File: src/rtl/lvds_tx_pkg.sv
// Shared types and constants for the LVDS transmit serializer.
// Contents:
//   state_t              - OFF / SYNC / RUN link state, 2 bits
//   DEFAULT_IDLE_PATTERN - framing word sent while training or when no data is available
//   cnt_width()          - width of a counter that must hold the values 0..n-1
package lvds_tx_pkg;

    typedef enum logic [1:0] {
        ST_OFF  = 2'd0,
        ST_SYNC = 2'd1,
        ST_RUN  = 2'd2
    } state_t;

    localparam int DEFAULT_WIDTH = 10;
    localparam logic [DEFAULT_WIDTH-1:0] DEFAULT_IDLE_PATTERN = 10'b1111100000;

    // Never returns less than one bit, so single-value counters still synthesize.
    function automatic int cnt_width(input int n_values);
        return (n_values <= 2) ? 1 : $clog2(n_values);
    endfunction

endpackage

File: src/rtl/lvds_tx_shifter.sv
// Word shift register and bit counter for the LVDS transmit path.
// Ports:
//   clk, rst      - serial bit clock, asynchronous active-high reset
//   i_active      - link is not OFF (qualifies FRAME and boundary)
//   i_clear       - zero the shift register and counter
//   i_load        - load i_load_word and restart the counter (word boundary)
//   i_shift       - shift left one bit and advance the counter
//   i_load_word   - next word to transmit
//   o_dout        - serial bit, equal to the MSB of the shift register
//   o_frame       - DOUT is carrying the first bit of a word
//   o_boundary    - DOUT is carrying the last bit of a word
module lvds_tx_shifter
    import lvds_tx_pkg::*;
#(
    parameter int WIDTH = 10
) (
    input  logic             clk,
    input  logic             rst,
    input  logic             i_active,
    input  logic             i_clear,
    input  logic             i_load,
    input  logic             i_shift,
    input  logic [WIDTH-1:0] i_load_word,
    output logic             o_dout,
    output logic             o_frame,
    output logic             o_boundary
);

    localparam int CNT_W = cnt_width(WIDTH);
    localparam logic [CNT_W-1:0] CNT_LAST = CNT_W'(WIDTH - 1);

    logic [WIDTH-1:0] r_sr;
    logic [CNT_W-1:0] r_cnt;

    // Clear wins over load, load wins over shift; with none asserted the state holds.
    always_ff @(posedge clk or posedge rst) begin
        if (rst) begin
            r_sr  <= '0;
            r_cnt <= '0;
        end else if (i_clear) begin
            r_sr  <= '0;
            r_cnt <= '0;
        end else if (i_load) begin
            r_sr  <= i_load_word;
            r_cnt <= '0;
        end else if (i_shift) begin
            r_sr  <= {r_sr[WIDTH-2:0], 1'b0};
            r_cnt <= r_cnt + 1'b1;
        end
    end

    assign o_dout     = r_sr[WIDTH-1];
    assign o_frame    = i_active & (r_cnt == '0);
    assign o_boundary = i_active & (r_cnt == CNT_LAST);

endmodule

File: src/rtl/lvds_tx_serializer.sv
// Parallel-to-serial LVDS transmit stage. Words arrive on a valid/ready
// handshake and are shifted out MSB-first, one bit per clock, after a
// preamble of TRAIN_WORDS idle words. Gaps are filled with the idle
// word and flagged on the sticky UNDERRUN output.
// Ports:
//   C          - bit clock
//   CLR        - asynchronous active-high reset
//   TX_EN      - transmitter enable; low forces the link OFF at the next edge
//   DIN        - parallel data word
//   DIN_VALID  - DIN holds a word
//   DIN_READY  - word accepted on an edge where DIN_VALID & DIN_READY
//   DOUT       - registered serial bit (drives the OBUFDS I input)
//   FRAME      - DOUT carries the first bit of a word
//   UNDERRUN   - sticky: idle word inserted in RUN for lack of data
module lvds_tx_serializer
    import lvds_tx_pkg::*;
#(
    parameter int               WIDTH        = 10,
    parameter logic [WIDTH-1:0] IDLE_PATTERN = WIDTH'(DEFAULT_IDLE_PATTERN),
    parameter int               TRAIN_WORDS  = 16
) (
    input  logic             C,
    input  logic             CLR,
    input  logic             TX_EN,
    input  logic [WIDTH-1:0] DIN,
    input  logic             DIN_VALID,
    output logic             DIN_READY,
    output logic             DOUT,
    output logic             FRAME,
    output logic             UNDERRUN
);

    localparam int TCNT_W = cnt_width(TRAIN_WORDS);
    localparam logic [TCNT_W-1:0] TCNT_LAST = TCNT_W'(TRAIN_WORDS - 1);

    state_t             r_state;
    state_t             w_state_next;
    logic [WIDTH-1:0]   r_hold;
    logic               r_hold_v;
    logic [TCNT_W-1:0]  r_tcnt;
    logic               r_underrun;

    logic               w_active;
    logic               w_boundary;
    logic               w_last_train;
    logic               w_din_ready;
    logic               w_accept;
    logic               w_clear;
    logic               w_load;
    logic               w_shift;
    logic [WIDTH-1:0]   w_load_word;

    assign w_active     = (r_state != ST_OFF);
    assign w_last_train = (r_tcnt == TCNT_LAST);
    assign w_din_ready  = (r_state == ST_RUN) & TX_EN & ~r_hold_v;
    assign w_accept     = DIN_VALID & w_din_ready;

    // State register
    always_ff @(posedge C or posedge CLR) begin
        if (CLR) begin
            r_state <= ST_OFF;
        end else begin
            r_state <= w_state_next;
        end
    end

    // Next-state logic
    always_comb begin
        w_state_next = r_state;
        case (r_state)
            ST_OFF:  if (TX_EN) w_state_next = ST_SYNC;
            ST_SYNC: begin
                if (!TX_EN)
                    w_state_next = ST_OFF;
                else if (w_boundary && w_last_train)
                    w_state_next = ST_RUN;
            end
            ST_RUN:  if (!TX_EN) w_state_next = ST_OFF;
            default: w_state_next = ST_OFF;
        endcase
    end

    // Output / shifter-control logic. At a RUN boundary the held word has
    // priority, then a same-edge bypass of DIN, then an idle fill.
    always_comb begin
        w_clear     = 1'b0;
        w_load      = 1'b0;
        w_shift     = 1'b0;
        w_load_word = IDLE_PATTERN;
        case (r_state)
            ST_OFF: begin
                if (TX_EN) w_load  = 1'b1;
                else       w_clear = 1'b1;
            end
            ST_SYNC: begin
                if (!TX_EN)          w_clear = 1'b1;
                else if (w_boundary) w_load  = 1'b1;
                else                 w_shift = 1'b1;
            end
            ST_RUN: begin
                if (!TX_EN) begin
                    w_clear = 1'b1;
                end else if (w_boundary) begin
                    w_load = 1'b1;
                    if (r_hold_v)
                        w_load_word = r_hold;
                    else if (w_accept)
                        w_load_word = DIN;
                end else begin
                    w_shift = 1'b1;
                end
            end
            default: w_clear = 1'b1;
        endcase
    end

    // Training counter, holding register and underrun flag. Leaving the
    // enabled states discards any held word so a restart begins clean.
    always_ff @(posedge C or posedge CLR) begin
        if (CLR) begin
            r_tcnt     <= '0;
            r_hold     <= '0;
            r_hold_v   <= 1'b0;
            r_underrun <= 1'b0;
        end else if (!TX_EN || (r_state == ST_OFF)) begin
            r_tcnt     <= '0;
            r_hold_v   <= 1'b0;
            r_underrun <= 1'b0;
        end else begin
            if ((r_state == ST_SYNC) && w_boundary && !w_last_train)
                r_tcnt <= r_tcnt + 1'b1;
            if (r_state == ST_RUN) begin
                if (w_boundary) begin
                    if (r_hold_v)
                        r_hold_v <= 1'b0;
                    else if (!w_accept)
                        r_underrun <= 1'b1;
                end else if (w_accept) begin
                    r_hold   <= DIN;
                    r_hold_v <= 1'b1;
                end
            end
        end
    end

    lvds_tx_shifter #(
        .WIDTH (WIDTH)
    ) u_shifter (
        .clk         (C),
        .rst         (CLR),
        .i_active    (w_active),
        .i_clear     (w_clear),
        .i_load      (w_load),
        .i_shift     (w_shift),
        .i_load_word (w_load_word),
        .o_dout      (DOUT),
        .o_frame     (FRAME),
        .o_boundary  (w_boundary)
    );

    assign DIN_READY = w_din_ready;
    assign UNDERRUN  = r_underrun;

endmodule

File: config.mk
export PLATFORM = asap7
export DESIGN_NAME = lvds_tx_serializer
export DESIGN_NICKNAME = d
export VERILOG_FILES = /design/src/rtl/lvds_tx_pkg.sv /design/src/rtl/lvds_tx_shifter.sv /design/src/rtl/lvds_tx_serializer.sv
export SDC_FILE = /design/constraint.sdc
export NUM_CORES = 1
export LEC_CHECK = 0
export BUFFER_PORTS_ARGS = -buffer_cell BUFx2_ASAP7_75t_R
export CAP_MARGIN = 20
export CORE_MARGIN = 1
export CORE_UTILIZATION = 40
export CORNER = TC
export DETAILED_ROUTE_END_ITERATION = 7
export MAX_ROUTING_LAYER = M5
export PLACE_DENSITY = 0.64
export SYNTH_ARGS = -nofsm -noshare
export SYNTH_HDL_FRONTEND = slang
export SYNTH_SLANG_ARGS = --single-unit
File: constraint.sdc
# times in ps, capacitances in fF
create_clock -name C -period 560 [get_ports C]
set_clock_uncertainty 15 [all_clocks]
set_input_delay 56 -clock C [delete_from_list [all_inputs] [get_ports C]]
set_output_delay 56 -clock C [all_outputs]
set_load 5 [all_outputs]
==> results of run 1 <==
cell families after synthesis:
| group | after synthesis |
|---|---|
| xor+xnor | 2 |
| simple gates | 34 |
| compound gates | 56 |
| other cells | 1 |
| buf+inv | 32 |
| flops | 32 |
where the power goes:
part | internal [W] | switching (W)
registers | 0.0000401 | 0.00000110
logic | 0.00000379 | 0.00000798
clock network | 0.0000190 | 0.0000226
stage by stage:
| stage | hold slack [ps] | total power (W) |
|---|---|---|
| after floorplan | 39.8 | 0.0000514 |
| after global placement | 43.6 | 0.0000544 |
| after detailed placement | 43.1 | 0.0000544 |
| after CTS | 7.40 | 0.0000952 |
| after global routing | 4.32 | 0.0000981 |
| final | 8.14 | 0.0000946 |
sequential cells by signal (all words and copies together) (netlist names):
signal,cells
u_shifter.r_cnt,4
r_hold,10
r_state,2
r_tcnt,4
u_shifter.r_sr,10
r_hold_v,1
UNDERRUN,1
cell usage in the layout (no fill, tap or decap), drive strengths merged, types with 3 or more instances in the layout:
cell type and n:
NAND2 9, TIEHI 32, AND4 4, INV 25
OA21 15, OAI21 8, BUF 25, AND5 3
AND3 7, NOR2 3, AO32 9, AOI21 3
AOI221 3, DFFASRHQN 32, AND2 4, AO21 16
area by class of cell:
| class | instances | area (sq um) |
|---|---|---|
| sequential | 32 | 12.1 |
| fill | 318 | 30.1 |
| clock buffer | 7 | 0.642 |
| tie | 32 | 1.40 |
| multi-input combinational | 92 | 10.3 |
| inverter | 24 | 1.12 |
| clock inverter | 1 | 0.0729 |
| tap | 56 | 1.63 |
| timing repair buffer | 18 | 1.33 |
worst min path at each step:
stage / slack (ps) / to / start / cells past startpoint
2_1_floorplan: 40 / UNDERRUN$_DFFE_PP0P_ / UNDERRUN$_DFFE_PP0P_ / 1
3_3_place_gp: 44 / UNDERRUN$_DFFE_PP0P_ / UNDERRUN$_DFFE_PP0P_ / 1
3_5_place_dp: 43 / UNDERRUN$_DFFE_PP0P_ / UNDERRUN$_DFFE_PP0P_ / 1
4_1_cts: 7 / u_shifter.r_sr[8]$_DFF_PP0_ / DIN[8] / 3
5_1_grt: 4 / r_hold[0]$_DFFE_PP0P_ / DIN[0] / 2
6_report: 8 / u_shifter.r_sr[8]$_DFF_PP0_ / DIN[8] / 3
worst min-delay path, stage by stage:
cell     delay (ps)
BUFx2            17
OAI21x1          13
AOI21x1           8
metal layers:
layer | up-vias | track usage [%] | part of all wire [%] | wire length (microns)
M1 | 614 | - | - | -
M6 | 0 | - | 0 | 0
M3 | 79 | 9.87 | 48 | 193
M7 | - | - | 0 | 0
M4 | 16 | 2.33 | 8.7 | 35
M5 | 0 | 1.47 | 3.0 | 12
M2 | 877 | 12.0 | 40 | 160
synthesized netlist by cell type (2+ instances only):
cell type / n
BUFx6f: 2
AO32x1: 9
OAI21x1: 8
AND4x1: 4
AND2x2: 3
AOI221x1: 3
NOR2x1: 2
OA21x2: 15
AO21x1: 16
XOR2x2: 2
DFFASRHQNx1: 32
INVx1: 22
AOI21x1: 3
AND3x1: 7
AND5x2: 3
BUFx3: 3
NAND2x1: 9
BUFx4f: 2
==> impl_metrics.json, run 1 <==
{
  "crit-reg2reg-launch": "u_shifter.r_cnt[0]$_DFF_PP0_",
  "peakVddDrop_mv": 1.16,
  "synthSimpleGateAreaFrac_pct": 15.8,
  "ioPinCount": 18,
  "cts_max_path_buffers": 2,
  "path_clk_slew_ps": 32,
  "avgRoutedWirePerCell_microns": 1.53,
  "clk_latency_ps": 51,
  "path_delay_family": "simple AND/OR/NAND/NOR gates",
  "crit_end": "r_hold[4]$_DFFE_PP0P_",
  "dieHeight_microns": 9.83,
  "crit_fanout": 26,
  "antenna_cells": 0,
  "relSlewSlack_pct": 43.3,
  "cts_root_buf": "BUFx2",
  "max-cap-violations": 0,
  "fmax_ghz": 2.93,
  "synth_comb_area_leader": "compound AO/OA/AOI/OAI gates",
  "final.setup.tns_ps": 0,
  "core_sq_um": 58.8,
  "worst_pin_slew_ps": 181,
  "synth_top_cell_area_share_pct": 49.5,
  "start_util_pct": 41.7,
  "cts_tree": "built",
  "drive_above_1_share_pct": 26.2,
  "start_kind": "flip-flop",
  "io_buffers": 17,
  "drt_iter0_drc": 38,
  "synth.distinct_cells": 30,
  "crit_type": "reg2reg",
  "cp.arrival_ps": 361,
  "critPathMaxStageDelay_ps": 90,
  "cts_hold_buf": 0,
  "areaGrowthSynthToFinish_pct": 17.0,
  "synthArstFlopShare_pct": 100,
  "rows": 28,
  "powerDensity_nw_per_um2": 3300,
  "cp_slowest_cell": "DFFASRHQNx1",
  "synth-xor-area-share_pct": 1.31,
  "path_buf_inv": 0,
  "fp.dieW_microns": 9.83,
  "drv_slew": 0,
  "fin_util_pct": 48.8,
  "crit_start": "u_shifter.r_cnt[0]$_DFF_PP0_",
  "yosys_register_bits": 32,
  "post_dp_cell_area_sq_um": 27.9,
  "viasPerCell": 6.05,
  "period_minus_slack_ps": 341,
  "synth_adder_area_share_pct": 0,
  "dp_slack_ps": 224,
  "crit_cells": 4,
  "grt_pass1_vias": 1427,
  "drtAntennaViolNets": 0,
  "grt-ovfl-total": 0,
  "die-area_sq_um": 96.5,
  "synth.avg_cell_area_sq_um": 0.156,
  "status": "completed",
  "synth-main-ff-cell": "DFFASRHQNx1",
  "worst_r2r_path_depth": 4,
  "stdcell_count": 262,
  "grt_start_max_net_pins": 33,
  "cts_buffers": 5,
  "cts.sink_count": 32,
  "drc": 0,
  "hold_class": "in2reg",
  "finalSetupViolations": 0,
  "setup_slack_ps": 219,
  "hold_viol_final": 0,
  "yosysTopAreaCell": "DFFASRHQNx1",
  "end_kind": "flip-flop",
  "required_ps": 580,
  "gp_routability_congestion": 0.557,
  "netlist_area_sq_um": 24.5,
  "cts_setup_buffers": 0,
  "reg2reg_to": "r_hold[4]$_DFFE_PP0P_",
  "p_leak_nw": 18.4,
  "vias": 1586,
  "cts_resized": 0,
  "htree_levels": 2,
  "grt_pass1_wl_microns": 660,
  "dp_hpwl_microns": 288,
  "rrSetupSlack_ps": 219,
  "grt_usage_pct": 6.81,
  "final_area_sq_um": 28.7,
  "nNetsFinal": 219,
  "yosysSeqAreaShare_pct": 49.5,
  "path_cells": "NOR2x2 > AOI22x1 > NAND2x1 > OA21x2",
  "fin_crit_sh_pct": 60.8,
  "synthTopCellsByArea": "DFFASRHQNx1 50%, OA21x2 6.3%, AO21x1 5.7%, AO32x1 4.3%, INVx1 3.9%",
  "firstDrtPassIters": 3,
  "drt_wl_total_microns": 402,
  "syn_inst": 157,
  "rsz0062_at_grt": "false",
  "ys.warnings.count": 1,
  "synth_compound_area_share_pct": 25.1,
  "place_inst": 254
}
No activity file was read; power rests on OpenSTA's default activity.
==> inputs of run 2 (changes only) <==
--- a/config.mk
+++ b/config.mk
@@ -12,7 +12,7 @@
 export CORNER = TC
 export DETAILED_ROUTE_END_ITERATION = 7
 export MAX_ROUTING_LAYER = M5
-export PLACE_DENSITY = 0.64
+export PLACE_DENSITY = 0.67
 export SYNTH_ARGS = -nofsm -noshare
 export SYNTH_HDL_FRONTEND = slang
 export SYNTH_SLANG_ARGS = --single-unit
==> constraint.sdc (replaced) <==
# times in ps, capacitances in fF
create_clock -name C -period 280 [get_ports C]
set_clock_uncertainty 15 [all_clocks]
set_input_delay 28 -clock C [delete_from_list [all_inputs] [get_ports C]]
set_output_delay 28 -clock C [all_outputs]
set_load 5 [all_outputs]
==> impl_metrics.json, run 2 (synthesis results as in run 1) <==
{
  "final.setup.tns_ps": 0,
  "cp_slowest_cell": "DFFASRHQNx1",
  "firstDrtPassIters": 4,
  "max-cap-violations": 0,
  "hold_end": "u_shifter.r_sr[9]$_DFF_PP0_",
  "relSlewSlack_pct": 68.4,
  "peakVddDrop_mv": 1.65,
  "cts_tree": "built",
  "powerDensity_nw_per_um2": 6310,
  "p_int_w": 0.000132,
  "status": "completed",
  "avgRoutedWirePerCell_microns": 1.46,
  "nNetsFinal": 253,
  "crit-reg2reg-launch": "r_state[1]$_DFFE_PP0P_",
  "drt_wl_total_microns": 431,
  "grt-ovfl-total": 0,
  "worst_hold_slack_ps": 3.97,
  "cts_buffers": 5,
  "p_leak_nw": 21.9,
  "drt_iter0_drc": 27,
  "fin_crit_sh_pct": 97.4,
  "finalSetupViolations": 0,
  "setup_slack_ps": 7.27,
  "period_minus_slack_ps": 273,
  "critPathMaxStageDelay_ps": 86,
  "hold_viol_final": 0,
  "ioPinCount": 18,
  "rrSetupSlack_ps": 19,
  "cts_max_path_buffers": 2,
  "power_frac_comb_pct": 16.3,
  "gp_routability_congestion": 0.552,
  "worst_pin_slew_ps": 101,
  "reg2reg_to": "r_hold[4]$_DFFE_PP0P_",
  "path_clk_slew_ps": 31,
  "start_kind": "flip-flop",
  "place_inst": 263,
  "fin_util_pct": 53.3,
  "drtAntennaViolNets": 0,
  "layout_commonest_cell": "BUFx2",
  "drv_slew": 0,
  "dp_hpwl_microns": 309,
  "areaGrowthSynthToFinish_pct": 28.0,
  "switching_share_pct": 33.5,
  "clk_latency_ps": 51,
  "final_cell_mix": "43 x BUFx2, 32 x DFFASRHQNx1, 32 x TIEHIx1, 22 x INVx1, 16 x AO21x1",
  "drive_above_1_share_pct": 37.1,
  "crit_fanout": 4,
  "top_regs": "r_hold (10), u_shifter.r_sr (10)",
  "path_buf_inv": 1,
  "cts.sink_count": 32,
  "drc": 0,
  "pwr-share-clk_pct": 42.6,
  "stdcell_count": 296,
  "path_cells": "NAND2x1 > AND4x1 > BUFx2",
  "vias": 1712,
  "required_ps": 237,
  "dp_slack_ps": 17.7,
  "fp.dieW_microns": 9.83,
  "core_sq_um": 58.8,
  "dieHeight_microns": 9.83,
  "io_buffers": 17,
  "cts_root_buf": "BUFx2",
  "grt_usage_pct": 7.54,
  "die-area_sq_um": 96.5,
  "path_delay_family": "flip-flops",
  "rsz0062_at_grt": "false",
  "p_seq_share_pct": 41.1,
  "end_kind": "primary output",
  "grt_start_max_net_pins": 33,
  "htree_levels": 2,
  "min_path_cells": 4,
  "p_switching_w": 0.0000662,
  "viasPerCell": 5.78,
  "start_util_pct": 41.7,
  "grt_pass1_wl_microns": 734,
  "antenna_cells": 0,
  "worst_r2r_path_depth": 5,
  "rows": 28,
  "hold_class": "in2reg",
  "cp.arrival_ps": 230,
  "grt_pass1_vias": 1599,
  "crit_type": "reg2out",
  "fmax_ghz": 3.67,
  "min_from": "DIN[9]"
}
## run 2: worst max-delay path by stage
| stage | start | end | slack [ps] | depth (start not counted) |
|---|---|---|---|---|
| finish | r_state[1]$_DFFE_PP0P_ | FRAME | 7 | 3 |
| detailed placement | r_state[0]$_DFFE_PP0P_ | r_hold[5]$_DFFE_PP0P_ | 18 | 4 |
| global route | r_state[1]$_DFFE_PP0P_ | FRAME | 0.4 | 3 |
| floorplan | u_shifter.r_cnt[0]$_DFF_PP0_ | r_hold[0]$_DFFE_PP0P_ | 31 | 5 |
| CTS | r_state[1]$_DFFE_PP0P_ | DIN_READY | 3 | 3 |
| global placement | r_state[0]$_DFFE_PP0P_ | r_hold[0]$_DFFE_PP0P_ | 20 | 4 |
## run 2: stage by stage
stage | power, W | area [sq um]
2_1_floorplan | 0.000103 | 25.9
3_3_place_gp | 0.000111 | 28.7
3_5_place_dp | 0.000111 | 28.7
4_1_cts | 0.000199 | 31.3
5_1_grt | 0.000204 | 31.4
6_report | 0.000198 | 31.4
## run 2: timing repair
item | CTS | global route
endpoints found under the hold margin | 52 | 1
hold buffers | 20 | 1
pin swaps | 1 | 0
endpoints found under the setup margin | 2 | 1
setup buffers | 4 | 0
resized for setup | 1 | 1
## run 2: routing by layer
metal | GRT usage [%] | part of all wire, % | wire length, microns
M7 | - | 0 | 0
M4 | 1.91 | 6.5 | 28
M5 | 1.56 | 2.8 | 12
M3 | 11.7 | 51 | 219
M6 | - | 0 | 0
M2 | 13.1 | 39 | 170
## run 2: power groups by stage
stage	registers, W	clock network, W	logic [W]
3_3_place_gp	0.0000843	0	0.0000263
2_1_floorplan	0.0000844	0	0.0000183
6_report	0.0000814	0.0000843	0.0000324
4_1_cts	0.0000814	0.0000854	0.0000322
3_5_place_dp	0.0000843	0	0.0000263
5_1_grt	0.0000815	0.0000881	0.0000343
## run 2: worst register-to-register path, stage by stage (launching register included)
cell	delay (ps)
DFFASRHQNx1	86
BUFx3	32
AOI22x1	29
BUFx3	39
AO21x1	25
OA21x2	21
## run 2: area by class of cell
class / count / area (sq um)
clock buffers: 7 / 0.642
clock inverters: 1 / 0.0729
fillers: 306 / 27.4
inverters: 24 / 1.12
multi-input cells: 92 / 10.4
flip-flops and latches: 32 / 12.1
well taps: 56 / 1.63
tie cells: 32 / 1.40
repair buffers: 52 / 4.01
==> inputs of run 3 (changes only) <==
--- a/config.mk
+++ b/config.mk
@@ -5,14 +5,15 @@
 export SDC_FILE = /design/constraint.sdc
 export NUM_CORES = 1
 export LEC_CHECK = 0
+export ABC_AREA = 0
 export BUFFER_PORTS_ARGS = -buffer_cell BUFx2_ASAP7_75t_R
 export CAP_MARGIN = 20
 export CORE_MARGIN = 1
-export CORE_UTILIZATION = 40
+export CORE_UTILIZATION = 53
 export CORNER = TC
 export DETAILED_ROUTE_END_ITERATION = 7
 export MAX_ROUTING_LAYER = M5
-export PLACE_DENSITY = 0.67
+export PLACE_DENSITY = 0.82
 export SYNTH_ARGS = -nofsm -noshare
 export SYNTH_HDL_FRONTEND = slang
 export SYNTH_SLANG_ARGS = --single-unit
==> impl_metrics.json, run 3 (synthesis results as in run 1) <==
{
  "dieHeight_microns": 8.80,
  "worst_pin_slew_ps": 97.5,
  "hold_end": "u_shifter.r_sr[7]$_DFF_PP0_",
  "required_ps": 237,
  "die-area_sq_um": 77.4,
  "worst_hold_slack_ps": 4.15,
  "cts_root_buf": "BUFx2",
  "cp.arrival_ps": 232,
  "clk_latency_ps": 52,
  "setup_slack_ps": 4.76,
  "period_minus_slack_ps": 275,
  "htree_levels": 2,
  "final_cell_mix": "44 x BUFx2, 32 x DFFASRHQNx1, 32 x TIEHIx1, 22 x INVx1, 16 x AO21x1",
  "cts_tree": "built",
  "viasPerCell": 6.26,
  "rows": 24,
  "peakVddDrop_mv": 1.75,
  "start_util_pct": 56.0,
  "antenna_cells": 0,
  "hold_viol_final": 0,
  "rsz0062_at_grt": "true",
  "dp_hpwl_microns": 328,
  "min_path_cells": 4,
  "io_buffers": 17,
  "cts_buffers": 5,
  "path_cells": "BUFx3 > NAND2x1 > AND4x1 > BUFx2",
  "rrSetupSlack_ps": 15,
  "dp_slack_ps": 8.50,
  "gp_routability_congestion": 0.580,
  "start_kind": "flip-flop",
  "vias": 1789,
  "fin_crit_sh_pct": 98.3,
  "drive_above_1_share_pct": 36.6,
  "reg2reg_to": "r_hold[1]$_DFFE_PP0P_",
  "drt_iter0_drc": 62,
  "path_delay_family": "simple AND/OR/NAND/NOR gates",
  "critPathMaxStageDelay_ps": 60,
  "finalSetupViolations": 0,
  "worst_r2r_path_depth": 6,
  "avgRoutedWirePerCell_microns": 1.65,
  "grt_pass1_vias": 1757,
  "drc": 0,
  "drv_slew": 0,
  "top_regs": "r_hold (10), u_shifter.r_sr (10)",
  "gr-usage-m4_pct": 2.68,
  "crit_fanout": 5,
  "grt_start_max_net_pins": 33,
  "areaGrowthSynthToFinish_pct": 27.3,
  "path_clk_slew_ps": 30,
  "fmax_ghz": 3.63,
  "ioPinCount": 18,
  "grt_usage_pct": 10.2,
  "cts_max_path_buffers": 2,
  "core_sq_um": 43.7,
  "min_from": "DIN[7]",
  "nNetsFinal": 251,
  "busiest_layer": "M3",
  "fp.dieW_microns": 8.80,
  "drtAntennaViolNets": 0,
  "relSlewSlack_pct": 69.5,
  "firstDrtPassIters": 2,
  "layout_commonest_cell": "BUFx2",
  "grtUsagem2_pct": 15.3,
  "max-cap-violations": 0,
  "p_leak_nw": 22.0,
  "cts.sink_count": 32,
  "powerDensity_nw_per_um2": 6530,
  "hold_class": "in2reg",
  "cp_slowest_cell": "DFFASRHQNx1",
  "use_m3_pct": 17.6,
  "status": "completed",
  "crit_type": "reg2out",
  "grt-ovfl-total": 0,
  "crit-reg2reg-launch": "r_state[1]$_DFFE_PP0P_",
  "end_kind": "primary output",
  "grt_pass1_wl_microns": 776,
  "drt_wl_total_microns": 471,
  "final.setup.tns_ps": 0,
  "path_buf_inv": 2
}
run 3: timing repair:
action,CTS,global route
hold buffers,22,1
endpoints found under the hold margin,52,1
setup buffers,4,0
resized for setup,0,2
endpoints found under the setup margin,2,2
run 3: stage by stage:
step | instances | util (%) | cell area, sq um | power [W]
3_3_place_gp | 251 | 64.6 | 28.3 | 0.000110
4_1_cts | 285 | 71.0 | 31.1 | 0.000203
6_report | 286 | 71.3 | 31.2 | 0.000204
2_1_floorplan | 188 | - | 25.9 | 0.000103
5_1_grt | 286 | 71.3 | 31.2 | 0.000210
3_5_place_dp | 251 | 64.6 | 28.3 | 0.000110
run 3: report_power, final:
part	total, W	leakage, nW	switching (W)	internal [W]
clock network	0.0000892	0.895	0.0000459	0.0000433
logic	0.0000328	16.4	0.0000192	0.0000135
registers	0.0000816	4.68	0.00000131	0.0000803
total	0.000204	22.0	0.0000664	0.000137
run 3: worst reg2reg max path: cells and delay by family, from the launching register on:
kind,cells,stage delay [ps]
compound gates,3,84
buf+inv,3,91
flops,1,60
run 3: worst max-delay path by stage:
stage | to | slack (ps) | from | cells past startpoint
CTS | DIN_READY | 5 | r_state[0]$_DFFE_PP0P_ | 3
detailed placement | r_hold[5]$_DFFE_PP0P_ | 9 | r_state[1]$_DFFE_PP0P_ | 4
global route | FRAME | -4 | r_state[1]$_DFFE_PP0P_ | 4
floorplan | r_hold[0]$_DFFE_PP0P_ | 31 | u_shifter.r_cnt[0]$_DFF_PP0_ | 5
global placement | UNDERRUN$_DFFE_PP0P_ | 15 | r_state[0]$_DFFE_PP0P_ | 4
finish | FRAME | 5 | r_state[1]$_DFFE_PP0P_ | 4
run 3: layout make-up:
cell class	instances	area, sq um
Timing Repair Buffer	50	3.98
Tap cell	48	1.40
Tie cell	32	1.40
Inverter	24	1.12
Multi-Input combinational cell	92	10.4
Clock buffer	7	0.714
Clock inverter	1	0.0729
Sequential cell	32	12.1
Fill cell	185	12.6
run 3: per-layer routing:
| layer | routed length, microns | part of all wire [%] | up-vias |
|---|---|---|---|
| M3 | 264 | 56 | 117 |
| M7 | 0 | 0 | - |
| M5 | 15 | 3.2 | 0 |
| M1 | - | - | 678 |
| M6 | 0 | 0 | 0 |
| M4 | 41 | 8.7 | 22 |
| M2 | 150 | 32 | 972 |
